===== src/rtl/execute_stage.sv =====
// Execute stage: single-cycle ALU plus a 33-cycle shift-add multiplier.
// Registers the memory-access stage's inputs and stalls decode while a
// multiply is iterating. Downstream sees bubbles during the multiply.
module execute_stage (
    input  logic        clk,
    input  logic        rst,
    input  logic        valid_i,
    output logic        stall_o,
    input  logic [3:0]  op_i,
    input  logic [31:0] a_i,
    input  logic [31:0] b_i,
    input  logic [31:0] store_data_i,
    input  logic        mem_read_i,
    input  logic        mem_write_i,
    input  logic        write_to_reg_i,
    input  logic [4:0]  dst_reg_i,
    output logic [31:0] adr,
    output logic [31:0] store_data,
    output logic        enable_read,
    output logic        enable_write,
    output logic        write_to_reg,
    output logic [4:0]  dst_reg
);

    localparam logic [3:0] OP_ADD   = 4'd0;
    localparam logic [3:0] OP_SUB   = 4'd1;
    localparam logic [3:0] OP_AND   = 4'd2;
    localparam logic [3:0] OP_OR    = 4'd3;
    localparam logic [3:0] OP_XOR   = 4'd4;
    localparam logic [3:0] OP_SLL   = 4'd5;
    localparam logic [3:0] OP_SRL   = 4'd6;
    localparam logic [3:0] OP_SRA   = 4'd7;
    localparam logic [3:0] OP_SLT   = 4'd8;
    localparam logic [3:0] OP_SLTU  = 4'd9;
    localparam logic [3:0] OP_MUL   = 4'd10;
    localparam logic [3:0] OP_MULHU = 4'd11;
    localparam logic [3:0] OP_PASSB = 4'd12;

    typedef enum logic [0:0] {IDLE, MUL_BUSY} state_t;

    // Everything that travels with an instruction besides its result.
    typedef struct packed {
        logic [31:0] store_data;
        logic        rd;
        logic        wr;
        logic        wtr;
        logic [4:0]  dst;
    } ctl_t;

    state_t      state, state_n;
    logic [4:0]  count, count_n;
    logic [31:0] mcand, mcand_n;
    logic [63:0] prod, prod_n;
    logic        sel_hi, sel_hi_n;
    ctl_t        ctl_q, ctl_n;
    ctl_t        out_q, out_n;
    logic [31:0] adr_n;
    logic [31:0] alu_res;
    logic [32:0] mul_sum;
    logic [63:0] mul_step;
    logic        stall_raw;
    logic        is_mul;
    ctl_t        ctl_in;

    assign is_mul = (op_i == OP_MUL) || (op_i == OP_MULHU);
    assign ctl_in = '{store_data: store_data_i, rd: mem_read_i, wr: mem_write_i,
                      wtr: write_to_reg_i, dst: dst_reg_i};

    // Single-cycle ALU; reserved opcodes produce 0.
    always_comb begin
        alu_res = '0;
        case (op_i)
            OP_ADD:   alu_res = a_i + b_i;
            OP_SUB:   alu_res = a_i - b_i;
            OP_AND:   alu_res = a_i & b_i;
            OP_OR:    alu_res = a_i | b_i;
            OP_XOR:   alu_res = a_i ^ b_i;
            OP_SLL:   alu_res = a_i << b_i[4:0];
            OP_SRL:   alu_res = a_i >> b_i[4:0];
            OP_SRA:   alu_res = $unsigned($signed(a_i) >>> b_i[4:0]);
            OP_SLT:   alu_res = {31'd0, $signed(a_i) < $signed(b_i)};
            OP_SLTU:  alu_res = {31'd0, a_i < b_i};
            OP_PASSB: alu_res = b_i;
            default:  alu_res = '0;
        endcase
    end

    // One shift-add iteration: conditional add into the high half keeping
    // the carry, which then becomes bit 63 after the right shift.
    always_comb begin
        mul_sum  = prod[0] ? ({1'b0, prod[63:32]} + {1'b0, mcand}) : {1'b0, prod[63:32]};
        mul_step = {mul_sum, prod[31:1]};
    end

    // Next-state and next-output logic; default is a bubble with state held.
    always_comb begin
        state_n   = state;
        count_n   = count;
        mcand_n   = mcand;
        prod_n    = prod;
        sel_hi_n  = sel_hi;
        ctl_n     = ctl_q;
        adr_n     = '0;
        out_n     = '0;
        stall_raw = 1'b0;
        case (state)
            IDLE: begin
                if (valid_i) begin
                    if (is_mul) begin
                        stall_raw = 1'b1;
                        mcand_n   = a_i;
                        prod_n    = {32'd0, b_i};
                        sel_hi_n  = (op_i == OP_MULHU);
                        ctl_n     = ctl_in;
                        count_n   = '0;
                        state_n   = MUL_BUSY;
                    end else begin
                        adr_n = alu_res;
                        out_n = ctl_in;
                    end
                end
            end
            MUL_BUSY: begin
                prod_n  = mul_step;
                count_n = count + 5'd1;
                if (count == 5'd31) begin
                    adr_n   = sel_hi ? mul_step[63:32] : mul_step[31:0];
                    out_n   = ctl_q;
                    state_n = IDLE;
                end else begin
                    stall_raw = 1'b1;
                end
            end
            default: state_n = IDLE;
        endcase
    end

    // Stall is suppressed while reset is asserted.
    assign stall_o = rst & stall_raw;

    // State and output registers with synchronous active-low reset.
    always_ff @(posedge clk) begin
        if (!rst) begin
            state  <= IDLE;
            count  <= '0;
            mcand  <= '0;
            prod   <= '0;
            sel_hi <= 1'b0;
            ctl_q  <= '0;
            out_q  <= '0;
            adr    <= '0;
        end else begin
            state  <= state_n;
            count  <= count_n;
            mcand  <= mcand_n;
            prod   <= prod_n;
            sel_hi <= sel_hi_n;
            ctl_q  <= ctl_n;
            out_q  <= out_n;
            adr    <= adr_n;
        end
    end

    assign store_data   = out_q.store_data;
    assign enable_read  = out_q.rd;
    assign enable_write = out_q.wr;
    assign write_to_reg = out_q.wtr;
    assign dst_reg      = out_q.dst;

endmodule


===== config.mk =====
export PLATFORM = asap7
export DESIGN_NAME = execute_stage
export DESIGN_NICKNAME = d
export VERILOG_FILES = /design/src/rtl/execute_stage.sv
export SDC_FILE = /design/constraint.sdc
export NUM_CORES = 1
export LEC_CHECK = 0
export BUFFER_PORTS_ARGS = -buffer_cell BUFx2_ASAP7_75t_R
export CAP_MARGIN = 0
export CORE_UTILIZATION = 41
export CORNER = TC
export DETAILED_ROUTE_END_ITERATION = 10
export SLEW_MARGIN = 10
export SYNTH_ARGS = -nofsm -noshare
export SYNTH_HDL_FRONTEND = slang
export SYNTH_SLANG_ARGS = --single-unit

===== constraint.sdc =====
# times in ps, capacitances in fF
create_clock -name clk -period 540 [get_ports clk]
set_input_delay 108 -clock clk [delete_from_list [all_inputs] [get_ports clk]]
set_output_delay 108 -clock clk [all_outputs]
set_load 2 [all_outputs]

==> out/results.tsv <==
stage	metric	value	unit
run_status	status	finished clean	
layout	seq_area	62.7	sq um
drt	drt-total-wl	9990	microns
logic_synthesis	synth_top_flop_cell	DFFHQNx1	
layout	largest_register_ffs	64	
logic_synthesis	ys_seq_elements	215	
layout	fillers	4139	
die	die_w	30.2	microns
layout	diodes	0	
logic_synthesis	yosys_warnings	1	
logic_synthesis	netlist_area	327	sq um
logic_synthesis	synth_fp_nets	2993	
sta	period_share	0.939	
clock_tree	cts_num_sinks	215	
layout	design_area	353	sq um
clock_tree	cts.clk_slew.worst_paths	18	ps
worst_setup_path	worst_ep_arrival_time	582	ps
worst_hold_path	hold_class	in -> reg	
sta	timing.fmax	1970	MHz
drt	drt_iter0_drc	963	
die	io_pins	184	
layout	areaGrowthSynthToFinish	8.19	%
global_routing	grt_overflow_total	0	
worst_setup_path	crit_chain	NOR2x1 -> FAx1 -> MAJx2 -> OA21x2 -> OA31x2 -> OA221x2 -> OA21x2 -> OA21x2 -> OA21x2 -> XNOR2x1 -> OR3x1 -> OA211x2 -> AO32x1	
logic_synthesis	netlist_instances	2878	
sta	hold-worst-slack	54.0	ps
sta	worstMarginPinSlew	233	ps
sta	hold_violations	0	
global_routing	grt_max_degree	109	
run	drv_cap	0	
placement	io_buffers	183	
sta	slew_violations	0	
sta	rsz0062_at_grt	false	
layout	finish.utilization	0.446	
power_and_ir_drop	p_total	1.44	mW
worst_setup_path	worstSetupPathType	reg -> reg	
logic_synthesis	syn_avg_cell_area	0.113	sq um
worst_setup_path	cp-start-kind	flop	
placement	dp.cells	3260	
sta	min_period	507	ps
worst_setup_path	cp_data_required_time	615	ps
clock_tree	cts_root_buf	BUFx8	
clock_tree	cts_buffers	14	
clock_tree	cts_max_level	1	
logic_synthesis	synth_area_leaders	DFFHQNx1 19%, OA211x2 8.4%, AND2x2 6.6%	
worst_setup_path	endpoint_kind	flop	
layout	drive_gt1_frac	0.484	
clock_tree	ctsResizeCount	0	
clock_tree	ctsHoldBuffers	0	
power_and_ir_drop	p_per_area	4070	mW/mm^2
layout	layout_common_cells	265 x INVx1, 244 x AND2x2, 235 x NAND2x1, 235 x OA211x2, 232 x AO21x1	
placement	dpl-instance-area	347	sq um
power_and_ir_drop	p_leak	326	nW
die	die_h	30.2	microns
sta	slew_headroom	0.273	
clock_tree	post-cts-setup-buffers	0	
layout	final_common_cell	INVx1	
global_routing	grt_pass1_vias	24500	
placement	gp_congestion	0.629	
worst_setup_path	critPathTopFamily	compound AO/OA/AOI/OAI gates	
logic_synthesis	yosysTopAreaCellShare	0.192	
worst_setup_path	cpMostUsedCell	OA21x2	
placement	post-dp-hpwl	7950	microns
logic_synthesis	ys_seq_area_frac	0.192	
clock_tree	cts_tree	built	
worst_setup_path	slowest_stage	DFFHQNx1	
clock_tree	clock_latency	85	ps
drt	ant_nets	0	
die	design.die.area	914	sq um
layout	reg_top3	prod x64, ctl_q x40	
sta	skew	8.63	ps
drt	wl_per_cell	3.04	microns
clock_tree	clk_path_buf_depth	3	
power_and_ir_drop	vdd_ir_drop_max	2180	uV
layout	instances_no_fill	3284	
logic_synthesis	synth_top_area_cell	DFFHQNx1	
sta	setup_viol	0	
drt	vias_per_cell	8.57	
logic_synthesis	async_flop_share	0	
global_routing	grt_pass1_wl	14600	microns
layout	finalNetCount	3130	
layout	multi_input_area	233	sq um
die	rows	104	
worst_setup_path	max_stage_delay	75	ps
global_routing	grt_usage	0.126	
worst_setup_path	path_max_fanout	5	
layout	regMostFlops	prod	
die	initial_core_util	0.413	
drt	drc	0	
worst_setup_path	crit_buf_inv	0	
drt	vias	28200	
die	core_region_area	792	sq um
drt	drt_first_pass_iters	4	
logic_synthesis	synth_cell_type_count	45	
## cell families after synthesis
logic type	after synthesis	share of synthesized area
AO/OA/AOI/OAI	1002	0.356
AND/OR/NAND/NOR	872	0.237
buffers and inverters	533	0.0966
flip-flops	215	0.192
XOR/XNOR	160	0.0786
adder cells (fa/ha/maj)	96	0.0395
## stage by stage
step / setup TNS, ps / setup WS (ps)
5_1_grt: 0 / 28.0
2_1_floorplan: 0 / 0.474
4_1_cts: 0 / 38.8
3_5_place_dp: -57.0 / -14.5
3_3_place_gp: -18.9 / -15.3
6_report: 0 / 32.7
## synth_stat cells, types with 15 or more instances
library cell / instances
AOI21x1: 51
OAI21x1: 41
OAI22x1: 23
INVx1: 268
OR2x2: 89
AND3x1: 47
BUFx2: 244
OR3x1: 64
XOR2x2: 58
BUFx3: 15
AO21x1: 232
DFFHQNx1: 215
XNOR2x2: 101
AND4x1: 16
OR4x1: 18
MAJx2: 92
AO221x1: 67
NOR2x1: 143
AOI211x1: 21
OA211x2: 235
OA21x2: 177
AO22x1: 44
NAND2x1: 235
AND2x2: 247
AO32x1: 48
OA22x2: 18
## power by group
| group | total (mW) | internal [mW] | switching (mW) |
|---|---|---|---|
| Clock | 0.402 | 0.226 | 0.176 |
| Combinational | 0.527 | 0.257 | 0.270 |
| Sequential | 0.509 | 0.494 | 0.0155 |
## worst register-to-register path, stage delays in order (launching register included)
cell and delay [ps]:
DFFHQNx1 75, NOR2x1 24, FAx1 31, MAJx2 39, OA21x2 28, OA31x2 31, OA221x2 51, OA21x2 32
OA21x2 32, OA21x2 29, XNOR2x1 23, OR3x1 31, OA211x2 38, AO32x1 34
## layer usage
layer	global-route usage	wire length, microns
M2	0.307	3720
M4	0.0257	1190
M3	0.249	4700
M7	0	0
M6	0	0
M5	0.0301	373
## path summary, 6_finish.rpt
check / start / to / slack (ps) / depth (start not counted)
setup reg to reg: mcand[0] / adr[25] / 33 / 13
hold / removal: store_data_i[9] / ctl_q[17] / 54 / 2
hold reg to reg: prod[14] / prod[13] / 75 / 2
setup / recovery: mcand[0] / adr[25] / 33 / 13
## area by class of cell
cell class | instances | share of cell area
clock buffers | 23 | 0.0165
clock inverters | 1 | 0.000413
inverters | 269 | 0.0335
multi-input cells | 2130 | 0.658
flip-flops and latches | 215 | 0.177
well taps | 261 | 0.0215
repair buffers | 385 | 0.0925
(Power assumes the default switching activity.)
